File: config.mk
export PLATFORM = ihp-sg13g2
export DESIGN_NAME = alu_share_ctrl
export DESIGN_NICKNAME = d
export VERILOG_FILES = /design/src/rtl/alu_pkg.sv /design/src/rtl/rr_arbiter.sv /design/src/rtl/alu_share_ctrl.sv
export SDC_FILE = /design/constraint.sdc
export NUM_CORES = 1
export LEC_CHECK = 0
export BUFFER_PORTS_ARGS = -buffer_cell sg13g2_buf_4
export CAP_MARGIN = 20
export CORE_MARGIN = 20
export CORE_UTILIZATION = 47
export DETAILED_ROUTE_END_ITERATION = 8
export GPL_ROUTABILITY_DRIVEN = 0
export PLACE_DENSITY_LB_ADDON = 0.2
export SLEW_MARGIN = 15
export SYNTH_ARGS = -nofsm -noshare
export SYNTH_HDL_FRONTEND = slang
export SYNTH_SLANG_ARGS = --single-unit
File: constraint.sdc
create_clock -name clk -period 1.8 [get_ports clk]
set_input_delay 0.36 -clock clk [delete_from_list [all_inputs] [get_ports clk]]
set_output_delay 0.36 -clock clk [all_outputs]
set_load 0.05 [all_outputs]
File: src/rtl/alu_pkg.sv
// Shared opcode and controller-state definitions for the ALU sharing controller.
package alu_pkg;

   localparam logic [2:0] OP_CLR  = 3'd0;
   localparam logic [2:0] OP_PASS = 3'd1;
   localparam logic [2:0] OP_ADD  = 3'd2;
   localparam logic [2:0] OP_SUB  = 3'd3;
   localparam logic [2:0] OP_MUL  = 3'd4;
   localparam logic [2:0] OP_INC  = 3'd5;
   localparam logic [2:0] OP_IDLE = 3'd6;
   localparam logic [2:0] OP_RSVD = 3'd7;

   typedef enum logic [1:0] {
      ST_IDLE = 2'd0,
      ST_EXEC = 2'd1,
      ST_RESP = 2'd2
   } state_e;

   // idle and reserved opcodes never produce a meaningful ALU result
   function automatic logic op_yields_zero(input logic [2:0] op);
      return (op == OP_IDLE) || (op == OP_RSVD);
   endfunction

endpackage

File: src/rtl/rr_arbiter.sv
// Combinational round-robin arbiter: grants the first active request at or after ptr.
module rr_arbiter #(
   parameter int N  = 4,
   parameter int PW = 2
) (
   input  logic [N-1:0]  req,
   input  logic [PW-1:0] ptr,
   output logic [N-1:0]  gnt,
   output logic [PW-1:0] gnt_idx,
   output logic          any
);

   int            w_idx;
   logic [PW-1:0] w_sel;

   // scan from ptr with wrap-around, first hit wins
   always_comb begin
      gnt     = '0;
      gnt_idx = '0;
      any     = 1'b0;
      w_idx   = 0;
      w_sel   = '0;
      for (int k = 0; k < N; k++) begin
         w_idx = int'(ptr) + k;
         if (w_idx >= N) begin
            w_idx = w_idx - N;
         end else begin
            w_idx = w_idx;
         end
         w_sel = PW'(w_idx);
         if (!any && req[w_sel]) begin
            any        = 1'b1;
            gnt[w_sel] = 1'b1;
            gnt_idx    = w_sel;
         end else begin
            any = any;
         end
      end
   end

endmodule

File: src/rtl/alu_share_ctrl.sv
// Time-shares one combinational ALU between N_REQ requesters with round-robin
// arbitration, registered ALU drive and a one-cycle response strobe.
module alu_share_ctrl
   import alu_pkg::*;
#(
   parameter int WIDTH   = 12,
   parameter int N_REQ   = 4,
   parameter int MUL_LAT = 2
) (
   input  logic                   clk,
   input  logic                   rst,
   input  logic [N_REQ-1:0]       req_valid,
   output logic [N_REQ-1:0]       req_ready,
   input  logic [N_REQ*WIDTH-1:0] req_a,
   input  logic [N_REQ*WIDTH-1:0] req_b,
   input  logic [N_REQ*3-1:0]     req_op,
   output logic [N_REQ-1:0]       resp_valid,
   output logic [WIDTH-1:0]       resp_data,
   output logic                   busy,
   output logic [WIDTH-1:0]       alu_a,
   output logic [WIDTH-1:0]       alu_b,
   output logic [2:0]             alu_selectOp,
   input  logic [WIDTH-1:0]       alu_dataOut
);

   localparam int GW = (N_REQ > 1) ? $clog2(N_REQ) : 1;
   localparam int CW = 3;

   state_e           r_state;
   state_e           w_next_state;
   logic [GW-1:0]    r_rr_ptr;
   logic [GW-1:0]    r_gnt;
   logic [CW-1:0]    r_cnt;
   logic [WIDTH-1:0] r_alu_a;
   logic [WIDTH-1:0] r_alu_b;
   logic [2:0]       r_alu_op;
   logic [N_REQ-1:0] r_resp_valid;
   logic [WIDTH-1:0] r_resp_data;

   logic [N_REQ-1:0] w_arb_gnt;
   logic [GW-1:0]    w_arb_idx;
   logic             w_arb_any;
   logic [WIDTH-1:0] w_sel_a;
   logic [WIDTH-1:0] w_sel_b;
   logic [2:0]       w_sel_op;
   logic             w_exec_last;

   rr_arbiter #(
      .N  (N_REQ),
      .PW (GW)
   ) u_arb (
      .req     (req_valid),
      .ptr     (r_rr_ptr),
      .gnt     (w_arb_gnt),
      .gnt_idx (w_arb_idx),
      .any     (w_arb_any)
   );

   assign w_exec_last = (r_cnt == CW'(0));

   // operand/opcode mux for the requester the arbiter currently selects
   always_comb begin
      w_sel_a  = '0;
      w_sel_b  = '0;
      w_sel_op = OP_IDLE;
      for (int i = 0; i < N_REQ; i++) begin
         if (GW'(i) == w_arb_idx) begin
            w_sel_a  = req_a[i*WIDTH +: WIDTH];
            w_sel_b  = req_b[i*WIDTH +: WIDTH];
            w_sel_op = req_op[i*3 +: 3];
         end else begin
            w_sel_op = w_sel_op;
         end
      end
   end

   // state register
   always_ff @(posedge clk) begin
      if (rst) begin
         r_state <= ST_IDLE;
      end else begin
         r_state <= w_next_state;
      end
   end

   // next-state logic
   always_comb begin
      w_next_state = ST_IDLE;
      case (r_state)
         ST_IDLE: begin
            if (w_arb_any) begin
               w_next_state = ST_EXEC;
            end else begin
               w_next_state = ST_IDLE;
            end
         end
         ST_EXEC: begin
            if (w_exec_last) begin
               w_next_state = ST_RESP;
            end else begin
               w_next_state = ST_EXEC;
            end
         end
         ST_RESP: w_next_state = ST_IDLE;
         default: w_next_state = ST_IDLE;
      endcase
   end

   // grant and busy outputs; grants are only offered while idle
   always_comb begin
      req_ready = '0;
      busy      = 1'b0;
      if (r_state == ST_IDLE) begin
         req_ready = w_arb_gnt;
         busy      = 1'b0;
      end else begin
         req_ready = '0;
         busy      = 1'b1;
      end
   end

   // datapath: latch at grant, capture on last EXEC cycle, release in RESP
   always_ff @(posedge clk) begin
      if (rst) begin
         r_rr_ptr     <= '0;
         r_gnt        <= '0;
         r_cnt        <= '0;
         r_alu_a      <= '0;
         r_alu_b      <= '0;
         r_alu_op     <= OP_IDLE;
         r_resp_valid <= '0;
         r_resp_data  <= '0;
      end else begin
         case (r_state)
            ST_IDLE: begin
               r_resp_valid <= '0;
               if (w_arb_any) begin
                  r_gnt    <= w_arb_idx;
                  r_alu_a  <= w_sel_a;
                  r_alu_b  <= w_sel_b;
                  r_alu_op <= w_sel_op;
                  r_cnt    <= (w_sel_op == OP_MUL) ? CW'(MUL_LAT - 1) : CW'(0);
               end else begin
                  r_gnt <= r_gnt;
               end
            end
            ST_EXEC: begin
               if (w_exec_last) begin
                  r_resp_data  <= op_yields_zero(r_alu_op) ? '0 : alu_dataOut;
                  r_resp_valid <= N_REQ'(1) << r_gnt;
                  r_alu_a      <= '0;
                  r_alu_b      <= '0;
                  r_alu_op     <= OP_IDLE;
               end else begin
                  r_cnt <= r_cnt - CW'(1);
               end
            end
            ST_RESP: begin
               r_resp_valid <= '0;
               r_rr_ptr     <= (r_gnt == GW'(N_REQ - 1)) ? GW'(0) : r_gnt + GW'(1);
            end
            default: begin
               r_resp_valid <= '0;
            end
         endcase
      end
   end

   assign alu_a        = r_alu_a;
   assign alu_b        = r_alu_b;
   assign alu_selectOp = r_alu_op;
   assign resp_valid   = r_resp_valid;
   assign resp_data    = r_resp_data;

endmodule

[Word level (Yosys, flattened, before mapping)]
Index checks and enable logic that the tools add are counted.
W data, S select, Z words.
Storage, ports and cells
  bits in registers: 52
  output and inout bits: 48
Cells by class
  equal/unequal tests: 12
  $add $sub $neg: 9
  reductions and logical operators: 20
  mux-type cells: 63
  shifts and indexed selects: 1
  order comparisons: 12
  bitwise gates (word level): 4
Operator list (count)
  $mux W12: 12
  $pmux W12 S2: 2
  $mux W3: 8
  $mux W2: 10
  $mux W4: 5
  $mux W1: 15
  $lt A2 B3 Y1 const B: 4
  $or A4 B4 Y4: 3
  $pmux W3 S2: 2
  $eq A3 B3 Y1 const B: 3
  $ge A3 B3 Y1 const B: 3
  $bmux W1 S2: 4
  $demux W1 S2: 4
  $ge A2 B1 Y1 const B: 4
  $sub A2 B1 Y2 const B: 4
  $logic_and A1 B1 Y1: 7
  $add A2 B2 Y3 const B: 2
  $reduce_and A3 Y1: 2
  $eq A2 B2 Y1 const A: 2
  $eq A2 B2 Y1 const B: 2
  $logic_not A2 Y1: 2
  $ne A2 B2 Y1 const B: 2
  $pmux W2 S2: 1
  $reduce_and A2 Y1: 2
  other kinds (14): 16

[Longest topological paths before layout]
Gate-level depths: netlist (run 1).
  word-level depth: 23
  depth in mapped cells: 10

[Cells and area by module]
From an unflattened synthesis (run 1), not the netlist that was laid out.
Second synthesis, totals
  cell total of the unflattened synthesis: 318
  area, all modules: 5660.9 um2
By module, submodules not included
  alu_share_ctrl: cells each 286, area each 5348.9 um2, times used 1
  rr_arbiter: cells each 32, area each 312.1 um2, times used 1

[Least setup slack after synthesis (run 1)]
No wires, ideal clock.
  path type: input-to-output
  start: input req_valid[3]
  end: output req_ready[2]
  slack: 126 ps
  arrival: 1314 ps
  data required time: 1440 ps
  stages on the path: 6
  buffers on the path: 2
  cells stage by stage: nor2_1 > o21ai_1 > a21oi_1 > buf_2 > buf_1 > nor2b_1
On the way
  longest elaborated chain between the ends: 13
  elaborated cells between the ends (all ways): 25
  classes of those cells: mux: 16; bitwise: 3; reduce/logical: 6
RTL lines
  start, declared: line alu_share_ctrl.sv:12  | input logic [N_REQ-1:0] req_valid,
  $bmux W1 S2: line rr_arbiter.sv:31  | if (!any && req[w_sel]) begin
  $mux W1 (implied by the code): line rr_arbiter.sv:31
  $mux W1: line rr_arbiter.sv:31
  $logic_not A1 Y1: line rr_arbiter.sv:31
  $logic_and A1 B1 Y1: line rr_arbiter.sv:31
  $mux W1: line rr_arbiter.sv:31
  $logic_not A1 Y1: line rr_arbiter.sv:31
  $logic_and A1 B1 Y1: line rr_arbiter.sv:31
  $mux W1: line rr_arbiter.sv:31
  $logic_not A1 Y1: line rr_arbiter.sv:31
  $logic_and A1 B1 Y1: line rr_arbiter.sv:31
  $mux W4 (*): line rr_arbiter.sv:31
  $mux W4 (*): line alu_share_ctrl.sv:113  | if (r_state == ST_IDLE) begin
  end, declared: line alu_share_ctrl.sv:13  | output logic [N_REQ-1:0] req_ready,
Every way passes the cells marked *; elsewhere a longest branch is shown, timed or not. The select of a mux whose other input is x is not followed.

[Worst setup path after layout (run 1)]
  start: register r_rr_ptr[1]
  end: output req_ready[1]
On the way
  longest elaborated chain between the ends: 15
  elaborated cells between the ends (all ways): 60
  classes of those cells: add/sub: 7; order compare: 12; mux: 28; bitwise: 3; reduce/logical: 10
RTL lines
  start, declared: line alu_share_ctrl.sv:31  | logic [GW-1:0] r_rr_ptr;
  start signal, assigned: line alu_share_ctrl.sv:160  | r_rr_ptr <= (r_gnt == GW'(N_REQ - 1)) ? GW'(0) : r_gnt + GW'(1);
  parallel branches: the longest is 13 deep, another holds $add A2 B1 Y3
  $mux W4 (*): line rr_arbiter.sv:31
  $mux W4 (*): line alu_share_ctrl.sv:113
Mark *: on every way between the ends. The select of a mux whose other input is x is not followed.

==> summary.txt, run 1 <==
Synth
  • Top cells by area, synth: dfrbpq_1 48%, a22oi_1 12%, nand2_1 9.2%, nand3_1 5.4%, nor2_1 4.9%
  • Biggest area consumer among synthesized cells: dfrbpq_1
  • Simple-gate share of the synthesized area: 27.2%
  • Synth cell types: 27
  • Mux cell area share after synthesis: 0%
  • Mapped Cells: 372
  • Syn Std Cell Area: 5360 sq um
  • Main combinational cell family by area after synthesis: simple AND/OR/NAND/NOR gates
  • Yosys reg bits: 52
  • Compound-cell area share of the yosys netlist: 19.1%
  • Yosys Warn Count: 1
  • Mean Syn Cell Area: 14.4 sq um
  • Post-synth top area share: 47.6%
  • Xor-xnor portion of the synthesized cell area: 0.271%
  • Seq/Total Area, Yosys: 47.6%
  • Top_reg_cell synth: dfrbpq_1

Hold path
  • Worst min path class: in -> reg

Die
  • Core area: 10900 sq um
  • Ports: 174
  • Die X: 147 um
  • Die Y: 147 um
  • # Taps: 0
  • Die area: 21500 sq um
  • Initial Util: 49.2%
  • Site Rows: 27

Final layout
  • Non-filler cells, final: 621
  • Area of the multi-input gates: 2500 sq um
  • Final Util: 78.3%
  • Area Overhead vs Synth: 59.0%
  • Nets: 745
  • Share of cells above drive strength 1: 31.4%
  • Antenna Cells: 0
  • Register area: 2550 sq um
  • Leading cell type in the layout, fill and taps excluded: buf_4
  • FILL cells: 485
  • Most frequent cells in the layout: 182 x buf_4, 68 x nand2_1, 61 x a22oi_1

Route
  • Initial DRT Pass Iterations: 4
  • Final ANT Viol Nets: 0
  • DR WL/cell: 26.5 um
  • Detailed-route via count: 3440
  • Total DRC errors in the routed layout: 0
  • WL Metal4: 828 um
  • Post-Route WL: 16.5 mm
  • 1st-iter DRT viols: 219
  • Metal3 WL: 6.85 mm
  • Routed length on Metal2: 8.78 mm
  • Vias per inst: 5.54

Power
  • P per Cell Area: 351 nW/um^2
  • VDD IR-drop max: 0.00861 V
  • Static Leak: 218 nW
  • PnR Total Power: 2.99 mW

Timing
  • Crit path time final: 1.66 ns
  • Max-fanout violation count: 0
  • Hold Violations, Final: 0
  • Slew headroom: 87.4%
  • Max Clock Skew: 0.00650 ns
  • Fin crit share: 92.0%
  • Setup TNS: 0 ns
  • Slew Viols, Final: 0
  • Setup violators final: 0
  • Worst Tran Pin Value: 0.317 ns
  • F_max: 604 MHz
  • RSZ-0062 raised after global routing: false

Setup path
  • WP data required: 1.44 ns
  • Critical path launch point type: flop
  • Worst-path fanout max: 6
  • Critical Path AT: 1.30 ns
  • Critical path's slowest cell: a221oi_1
  • Buf/Inv on CP: 2
  • Cells along the critical path: buf_1 -> a21o_1 -> a221oi_1 -> nor2b_1 -> buf_4
  • Crit path kind: reg -> out
  • Peak per-stage delay on the critical path: 0.28 ns
  • Top delay family on crit path: compound AO/OA/AOI/OAI gates
  • R2R Setup Slk: 0.24 ns
  • Crit. End Element: primary output

Status
  • Status: completed

Placed design
  • DP HPWL: 14.2 mm
  • Port Buffers: 173
  • Dpl cells: 608

Global routing
  • First-pass GRT wire length: 24.7 mm
  • Largest net degree at the start of global routing: 9
  • Vias in the first global route: 3551
  • Total gr overflow: 0
  • Antenna violations before repair: 0
  • All-Layer GR Usage: 10.4%

Clock tree
  • Cts hold-fix bufs: 0
  • Clock slew at reported path FFs: 0.05 ns
  • Clk Latency, worst-skew pair: 0.23 ns
  • Clk sinks: 52
  • H-tree Lvls: 3
  • CTS tree: done
  • Total CTS buffers: 9
  • CTS max path bufs: 2
  • Clk root buf: buf_4

Flow run
  • Max Cap Violations: 0
-- synth_stat cells, types with 2 or more instances --
cell,count
a21o_1,2
a21oi_1,21
a221oi_1,4
a22oi_1,61
and2_1,3
buf_1,18
buf_2,4
buf_4,2
dfrbpq_1,52
inv_1,20
nand2_1,68
nand2b_1,6
nand3_1,32
nand3b_1,4
nor2_1,36
nor2_2,3
nor2b_1,9
nor3_1,6
o21ai_1,8
or2_1,4
or3_1,3
-- logic make-up after synthesis --
logic type / Yosys count
buf+inv: 44
simple gates: 177
xor+xnor: 1
compound gates: 97
other cells: 1
flops: 52
-- report_power, final --
part	switching [mW]	total [mW]	internal [mW]
registers	0.0442	1.72	1.68
logic	0.461	0.824	0.362
clock network	0.249	0.440	0.191
-- flip-flops by register name (all words and copies together) (netlist names) --
signal and cells:
r_gnt 2, r_state 2, r_cnt 3, alu_b 12, alu_a 12, resp_data 12
alu_selectOp 3, r_rr_ptr 2, resp_valid 4
-- path summary, 6_finish.rpt --
path / end / depth (start not counted) / from
worst max-delay path: req_ready[1] / 5 / r_rr_ptr[1]
worst min-delay path: resp_data[4] / 3 / alu_dataOut[4]
worst max register to register: alu_b[8] / 10 / r_rr_ptr[1]
worst min register to register: resp_valid[3] / 2 / resp_valid[3]
-- worst register-to-register path: cells and delay by family (launching register included) --
family,cells,stage delay [ns]
AOI/OAI and AO/OA,4,0.57
buffers and inverters,4,0.52
DFF,1,0.23
and+or+nand+nor,2,0.12
-- metal layers --
layer | vias to the layer above | GRT usage [%] | share of wire, %
Metal1 | 1792 | - | -
Metal2 | 1516 | 27.2 | 53
Metal3 | 130 | 15.4 | 42
Metal4 | 2 | 0.387 | 5.0
Metal5 | - | 0 | 0.0061
-- timing repair --
item | 4_1_cts | 5_1_grt
setup buffers | 0 | 0
gates resized for setup | 0 | 1
endpoints found under the setup margin | 0 | 1
-- stage by stage --
stage               hold WS [ns]  instance area [sq um]  setup WS [ns]
floorplan                  0.276                   5730          0.126
global placement           0.284                   8360          0.186
detailed placement         0.297                   8360          0.139
CTS                        0.290                   8510          0.129
global route               0.283                   8520         0.0214
finish                     0.302                   8520          0.143
-- final cells by class --
| type | instances | area share [%] |
|---|---|---|
| Timing Repair Buffer | 209 | 33.2 |
| Sequential cell | 52 | 29.9 |
| Multi-Input combinational cell | 275 | 29.4 |
| Tie cell | 52 | 4.43 |
| Clock buffer | 9 | 1.53 |
| Inverter | 20 | 1.28 |
| Clock inverter | 4 | 0.256 |
(Power assumes the default switching activity.)
==> inputs of run 2 (changes only) <==
Settings changed: ABC_AREA from default to 1, CORE_UTILIZATION 47 to 49.
==> run 2 against run 1 <==
Against the previous run:
- the run now ends with setup timing unresolved
- clock power hardly changed
- setup slack worse by 0.15 ns
- die area is 7.7% higher
- cell area is 9.0% higher
- first-iteration DRC count is 5.5% lower
- sequential share of layout area is 2.4 points lower
- power is 60% higher
- global-route usage is 0.27 points lower
- flip-flop and latch count stayed put
- area after synthesis is 15% higher
- critical endpoint is now req_ready[3]
==> summary.txt, run 2 <==
Status
  • Status: finished, violations left
  • Violated checks: setup timing

Final layout
  • Nets: 826 (+11%)
  • Share of cells above drive strength 1: 35.9% (+4.5 points)
  • FILL cells: 522 (+7.6%)
  • Antenna Cells: 0 (unchanged)
  • Leading cell type in the layout, fill and taps excluded: buf_4
  • Area Overhead vs Synth: 50.3%
  • Most frequent cells in the layout: 182 x buf_4, 90 x nand2_1, 53 x buf_1

Global routing
  • Total gr overflow: 0 (unchanged)
  • Metal2 usage: 27.0% (-0.20 points)
  • First-pass GRT wire length: 26.5 mm (+7.3%)
  • GRT Metal3 Usage: 14.5% (-0.86 points)
  • Antenna violations before repair: 0 (unchanged)
  • Largest net degree at the start of global routing: 9 (unchanged)
  • All-Layer GR Usage: 10.1% (-0.27 points)
  • Vias in the first global route: 3758 (+5.8%)
  • GR peak layer: Metal2
  • Metal4 usage: 0.372% (-0.015 points)

Power
  • NetSw: 1.78 mW (+140%)
  • VDD IR-drop max: 0.00984 V (+14%)
  • Sw Share: 37.1% (+12 points)
  • Comb pwr share: 48.7% (+21 points)
  • Seq pwr share: 42.1% (-16 points)
  • Clk pwr share: 9.2% (-5.5 points)
  • P per Cell Area: 516 nW/um^2 (+47%)
  • PnR Total Power: 4.79 mW (+60%)
  • Static Leak: 237 nW (+8.9%)
  • Int Power: 3.01 mW (+35%)

Die
  • Die area: 23200 sq um (+7.7%)
  • Die X: 152 um (+3.8%)
  • Die Y: 152 um (+3.8%)
  • Ports: 174 (unchanged)
  • Initial Util: 52.2% (+2.9 points)
  • Core area: 11800 sq um (+8.8%)
  • # Taps: 0 (unchanged)
  • Site Rows: 28 (+3.7%)

Setup path
  • Top delay family on crit path: simple AND/OR/NAND/NOR gates
  • Critical Path AT: 1.44 ns (+0.14 ns)
  • Crit. End Element: primary output
  • Buf/Inv on CP: 3 (+1)
  • Crit path kind: reg -> out
  • Peak per-stage delay on the critical path: 0.26 ns (-0.02 ns)
  • Critical path's slowest cell: dfrbpq_2
  • WP data required: 1.44 ns (about the same)
  • Worst-path fanout max: 8 (+2)
  • Cells along the critical path: nor2b_2 -> nand2_2 -> buf_1 -> nand2_1 -> nand2_1 -> nand2_1 -> nor2_2 -> nor2_2 -> inv_4 -> nor2_2 -> buf_8
  • R2R Setup Slk: 0.03 ns (-0.21 ns)
  • Critical path launch point type: flop

Route
  • Post-Route WL: 17.7 mm (+7.5%)
  • Vias per inst: 5.34 (-3.5%)
  • Initial DRT Pass Iterations: 4 (unchanged)
  • Detailed-route via count: 3751 (+9.0%)
  • 1st-iter DRT viols: 207 (-5.5%)
  • DR WL/cell: 25.2 um (-4.9%)
  • Total DRC errors in the routed layout: 0 (unchanged)
  • Final ANT Viol Nets: 0 (unchanged)

Synth
  • Yosys reg bits: 52 (unchanged)
  • Synth cell count leaders: 95 x nand2_1, 52 x dfrbpq_1, 46 x a22oi_1
  • Synth cell types: 33 (+22%)
  • Mean Syn Cell Area: 14.6 sq um (+1.4%)
  • Most common cell in the netlist: nand2_1
  • Post-synth top area share: 41.3% (-6.3 points)
  • Top_reg_cell synth: dfrbpq_1
  • Biggest area consumer among synthesized cells: dfrbpq_1
  • Yosys Warn Count: 1 (unchanged)
  • Mapped Cells: 423 (+14%)
  • Seq/Total Area, Yosys: 41.3% (-6.3 points)
  • Top cells by area, synth: dfrbpq_1 41%, nand2_1 11%, a22oi_1 8.1%, nor2_1 4.8%, nand2_2 4.2%
  • Syn Std Cell Area: 6180 sq um (+15%)

Clock tree
  • Cts hold-fix bufs: 0 (unchanged)
  • Total CTS buffers: 9 (unchanged)
  • Clock slew at reported path FFs: 0.05 ns (about the same)
  • Clk root buf: buf_4
  • CTS tree: done
  • Clk sinks: 52 (unchanged)
  • H-tree Lvls: 3 (unchanged)
  • CTS max path bufs: 2 (unchanged)
  • Clk Latency, worst-skew pair: 0.23 ns (about the same)

Timing
  • Fin crit share: 100% (+8.2 points)
  • Setup TNS: -0.00391 ns (-0.00391 ns)
  • Slew headroom: 87.1% (-0.24 points)
  • Max Clock Skew: 0.00997 ns (+0.00347 ns)
  • Setup violators final: 1 (+1)
  • Max-fanout violation count: 0 (unchanged)
  • Worst setup margin: -0.00391 ns (-0.147 ns)
  • Crit path time final: 1.80 ns (+0.147 ns)
  • Hold Violations, Final: 0 (unchanged)
  • RSZ-0062 raised after global routing: true
  • F_max: 554 MHz (-8.2%)
  • Slew Viols, Final: 0 (unchanged)
  • Worst Tran Pin Value: 0.323 ns (+0.00605 ns)

Hold path
  • Worst min path class: in -> reg

Placed design
  • Port Buffers: 173 (unchanged)
  • DP HPWL: 15.1 mm (+6.1%)

Flow run
  • Max Cap Violations: 0 (unchanged)
run 2: cell count changes in the layout (fill, tap and decap cells not counted), sizes merged, moves of 6 or more:
cell and change:
nor2 +10, nand4 +16, nor2b -6, buf +33
a22oi -15, nand2 +50, inv +8, o21ai +12
run 2: timing repair:
item,in CTS,in global routing
setup buffers,3,18
resized for setup,14,14
pin swaps,3,17
setup endpoints to repair,28,31
run 2: layout make-up:
cell class	instances	area, sq um	area share [%]
Sequential cell	52	2550	27.5
Clock buffer	9	131	1.41
Tie cell	52	377	4.07
Multi-Input combinational cell	315	2860	30.8
Inverter	28	183	1.97
Clock inverter	4	21.8	0.235
Timing Repair Buffer	242	3160	34.0
run 2: logic make-up after synthesis:
kind of cell           synth area share (%)
other                                 0.118
AND/OR/NAND/NOR                        30.2
XOR/XNOR                              0.470
flip-flops                             41.3
buffers and inverters                  12.9
AO/OA/AOI/OAI                          15.0
run 2: worst paths after layout:
kind,from,end,cells past startpoint
hold reg to reg,r_cnt[2],r_cnt[2],1
hold / removal,alu_dataOut[4],resp_data[4],3
setup / recovery,r_rr_ptr[1],req_ready[3],11
setup reg to reg,r_rr_ptr[0],alu_a[0],17
run 2: stage by stage:
| stage | area, sq um | hold slack (ns) | setup WS, ns | utilization (%) | instances |
|---|---|---|---|---|---|
| 2_1_floorplan | 6550 | 0.276 | 0.0748 | - | 474 |
| 3_3_place_gp | 8830 | 0.285 | 0.0677 | 74.6 | 667 |
| 3_5_place_dp | 8840 | 0.292 | -0.209 | 74.6 | 668 |
| 4_1_cts | 9080 | 0.286 | 0.00187 | 76.7 | 684 |
| 5_1_grt | 9280 | 0.282 | -0.121 | 78.4 | 702 |
| 6_report | 9280 | 0.303 | -0.00391 | 78.4 | 702 |
run 2: power groups by stage:
stage	sequential, mW	combinational [mW]	clock [mW]
floorplan	2.36	1.28	0
global placement	2.03	2.15	0
detailed placement	2.04	2.20	0
CTS	2.02	2.24	0.454
global route	2.03	2.52	0.493
finish	2.02	2.33	0.441
run 2: layer usage:
metal	up-vias	share of wire, %	wire length (um)
Metal1	1975	-	-
Metal2	1672	56	9830
Metal5	-	0	0
Metal3	104	41	7300
Metal4	0	3.2	561
run 2: tightest hold or removal path, delay by kind of cell:
kind                   cells  cell delay [ns]
buffers and inverters      1             0.06
AOI/OAI and AO/OA          1             0.05
and+or+nand+nor            1             0.04
==> inputs of run 3 (changes only) <==
Settings changed: SKIP_CTS_REPAIR_TIMING from default to 1.
==> run 3 against run 2 <==
Against the previous run:
- the flow still finishes with violations (setup timing)
- power decreased by 0.62%
- cell count decreased by 0.43%
- combinational power hardly changed
==> summary.txt, run 3 (synthesis gave the netlist of run 2 again) <==
Clock tree
  • Clock slew at reported path FFs: 0.05 ns (about the same)
  • Total CTS buffers: 9 (unchanged)
  • CTS tree: done
  • Clk Latency, worst-skew pair: 0.23 ns (about the same)
  • Clk sinks: 52 (unchanged)
  • Clk root buf: buf_4
  • CTS max path bufs: 2 (unchanged)
  • H-tree Lvls: 3 (unchanged)

Route
  • Detailed-route via count: 3756 (+0.13%)
  • Vias per inst: 5.37 (+0.56%)
  • Initial DRT Pass Iterations: 4 (unchanged)
  • Total DRC errors in the routed layout: 0 (unchanged)
  • DR WL/cell: 25.3 um (+0.32%)
  • 1st-iter DRT viols: 277 (+34%)
  • Post-Route WL: 17.7 mm (-0.11%)
  • Final ANT Viol Nets: 0 (unchanged)

Die
  • Die Y: 152 um (unchanged)
  • Die X: 152 um (unchanged)
  • Core area: 11800 sq um (unchanged)
  • Die area: 23200 sq um (unchanged)
  • Ports: 174 (unchanged)
  • Site Rows: 28 (unchanged)
  • # Taps: 0 (unchanged)
  • Initial Util: 52.2% (unchanged)

Setup path
  • Critical path's slowest cell: dfrbpq_2
  • Crit. End Element: primary output
  • Top delay family on crit path: simple AND/OR/NAND/NOR gates
  • Worst-path fanout max: 8 (unchanged)
  • WP data required: 1.44 ns (about the same)
  • Peak per-stage delay on the critical path: 0.20 ns (-0.06 ns)
  • CP most frequent cell: nor2_2
  • Buf/Inv on CP: 3 (unchanged)
  • Crit path kind: reg -> out
  • Cells along the critical path: buf_8 -> nor2_2 -> nor2b_2 -> nand2_2 -> nand2_2 -> nor2b_2 -> nand3_1 -> nand2_2 -> nor2_2 -> nor2_2 -> inv_4 -> nor2_2 -> buf_8
  • Critical Path AT: 1.45 ns (about the same)
  • Critical path launch point type: flop

Final layout
  • Nets: 823 (-0.36%)
  • Final Util: 78.1% (-0.34 points)
  • Antenna Cells: 0 (unchanged)
  • Share of cells above drive strength 1: 36.1% (+0.15 points)
  • Non-filler cells, final: 699 (-0.43%)
  • Leading cell type in the layout, fill and taps excluded: buf_4
  • Area Overhead vs Synth: 49.6%
  • Most frequent cells in the layout: 184 x buf_4, 89 x nand2_1, 52 x tiehi
  • FILL cells: 536 (+2.7%)

Power
  • Static Leak: 236 nW (-0.43%)
  • VDD IR-drop max: 0.0104 V (+5.7%)
  • PnR Total Power: 4.76 mW (-0.62%)
  • P per Cell Area: 515 nW/um^2 (-0.19%)

Timing
  • Max-fanout violation count: 0 (unchanged)
  • F_max: 552 MHz (-0.36%)
  • Worst setup margin: -0.0104 ns (-0.00645 ns)
  • Slew Viols, Final: 0 (unchanged)
  • Fin crit share: 101% (+0.36 points)
  • Hold slack: 0.302 ns (-0.000396 ns)
  • Crit path time final: 1.81 ns (+0.00645 ns)
  • Setup violators final: 1 (unchanged)
  • Max Clock Skew: 0.0102 ns (+0.000220 ns)
  • Slew headroom: 87.3% (+0.21 points)
  • Hold Violations, Final: 0 (unchanged)
  • Worst Tran Pin Value: 0.318 ns (-0.00519 ns)
  • RSZ-0062 raised after global routing: true

Global routing
  • Largest net degree at the start of global routing: 9 (unchanged)
  • Total gr overflow: 0 (unchanged)
  • Vias in the first global route: 3740 (-0.48%)
  • Antenna violations before repair: 0 (unchanged)
  • All-Layer GR Usage: 10.1% (-0.013 points)
  • First-pass GRT wire length: 26.5 mm (-0.19%)

Placed design
  • DP HPWL: 15.1 mm (unchanged)
  • Port Buffers: 173 (unchanged)
  • Dpl cells: 668 (unchanged)

Status
  • Violated checks: setup timing
  • Status: finished, violations left

Flow run
  • Max Cap Violations: 0 (unchanged)

Hold path
  • Worst min path class: in -> reg
run 3: cell types whose count changed in the layout (fill, tap and decap cells not counted), sizes merged:
cell / before / now
buf: 251 / 248
run 3: final timing paths:
check / slack, ns / to / cells after the start / from
hold / removal: 0.30 / resp_data[4] / 3 / alu_dataOut[4]
hold reg to reg: 0.30 / resp_data[10] / 2 / resp_data[10]
setup reg to reg: 0.08 / alu_a[0] / 16 / r_rr_ptr[0]
setup / recovery: -0.01 / req_ready[3] / 13 / r_rr_ptr[0]
run 3: worst reg2reg max path: stages (launching register included):
cell      delay (ns)
dfrbpq_2        0.20
buf_8           0.09
nor2_2          0.07
inv_1           0.05
nand2_2         0.04
nand2_2         0.07
nor2b_2         0.11
nand3_1         0.07
nand2_2         0.06
nor2_2          0.09
buf_1           0.10
and2_1          0.19
buf_2           0.21
nand2_2         0.06
nand4_1         0.05
a22oi_1         0.07
nor2_1          0.07
run 3: report_power, final:
part	internal (mW)	switching [mW]	total, mW
Clock	0.191	0.249	0.441
Sequential	1.91	0.109	2.02
Combinational	0.893	1.41	2.30
Total	2.99	1.77	4.76
run 3: layer usage:
| metal | GRT usage [%] | vias up | wire length [um] | part of all wire [%] |
|---|---|---|---|---|
| Metal2 | 27.0 | 1692 | 9790 | 55 |
| Metal4 | 0.372 | 0 | 592 | 3.3 |
| Metal5 | 0 | - | 0 | 0 |
| Metal3 | 14.5 | 95 | 7290 | 41 |
| Metal1 | - | 1969 | - | - |
run 3: stage by stage:
stage | cell area [sq um] | setup TNS, ns | setup slack (ns)
final | 9240 | -0.0104 | -0.0104
after floorplan | 6550 | 0 | 0.0748
after global placement | 8830 | 0 | 0.0677
after detailed placement | 8840 | -3.45 | -0.209
after CTS | 8990 | -2.16 | -0.151
after global routing | 9240 | -0.349 | -0.107
run 3: cell type report:
| class | instances | area [sq um] | area share (%) |
|---|---|---|---|
| Tie cell | 52 | 377 | 4.08 |
| Clock buffer | 9 | 131 | 1.41 |
| Inverter | 28 | 183 | 1.98 |
| Timing Repair Buffer | 239 | 3120 | 33.7 |
| Clock inverter | 4 | 21.8 | 0.236 |
| Multi-Input combinational cell | 315 | 2860 | 31.0 |
| Sequential cell | 52 | 2550 | 27.6 |
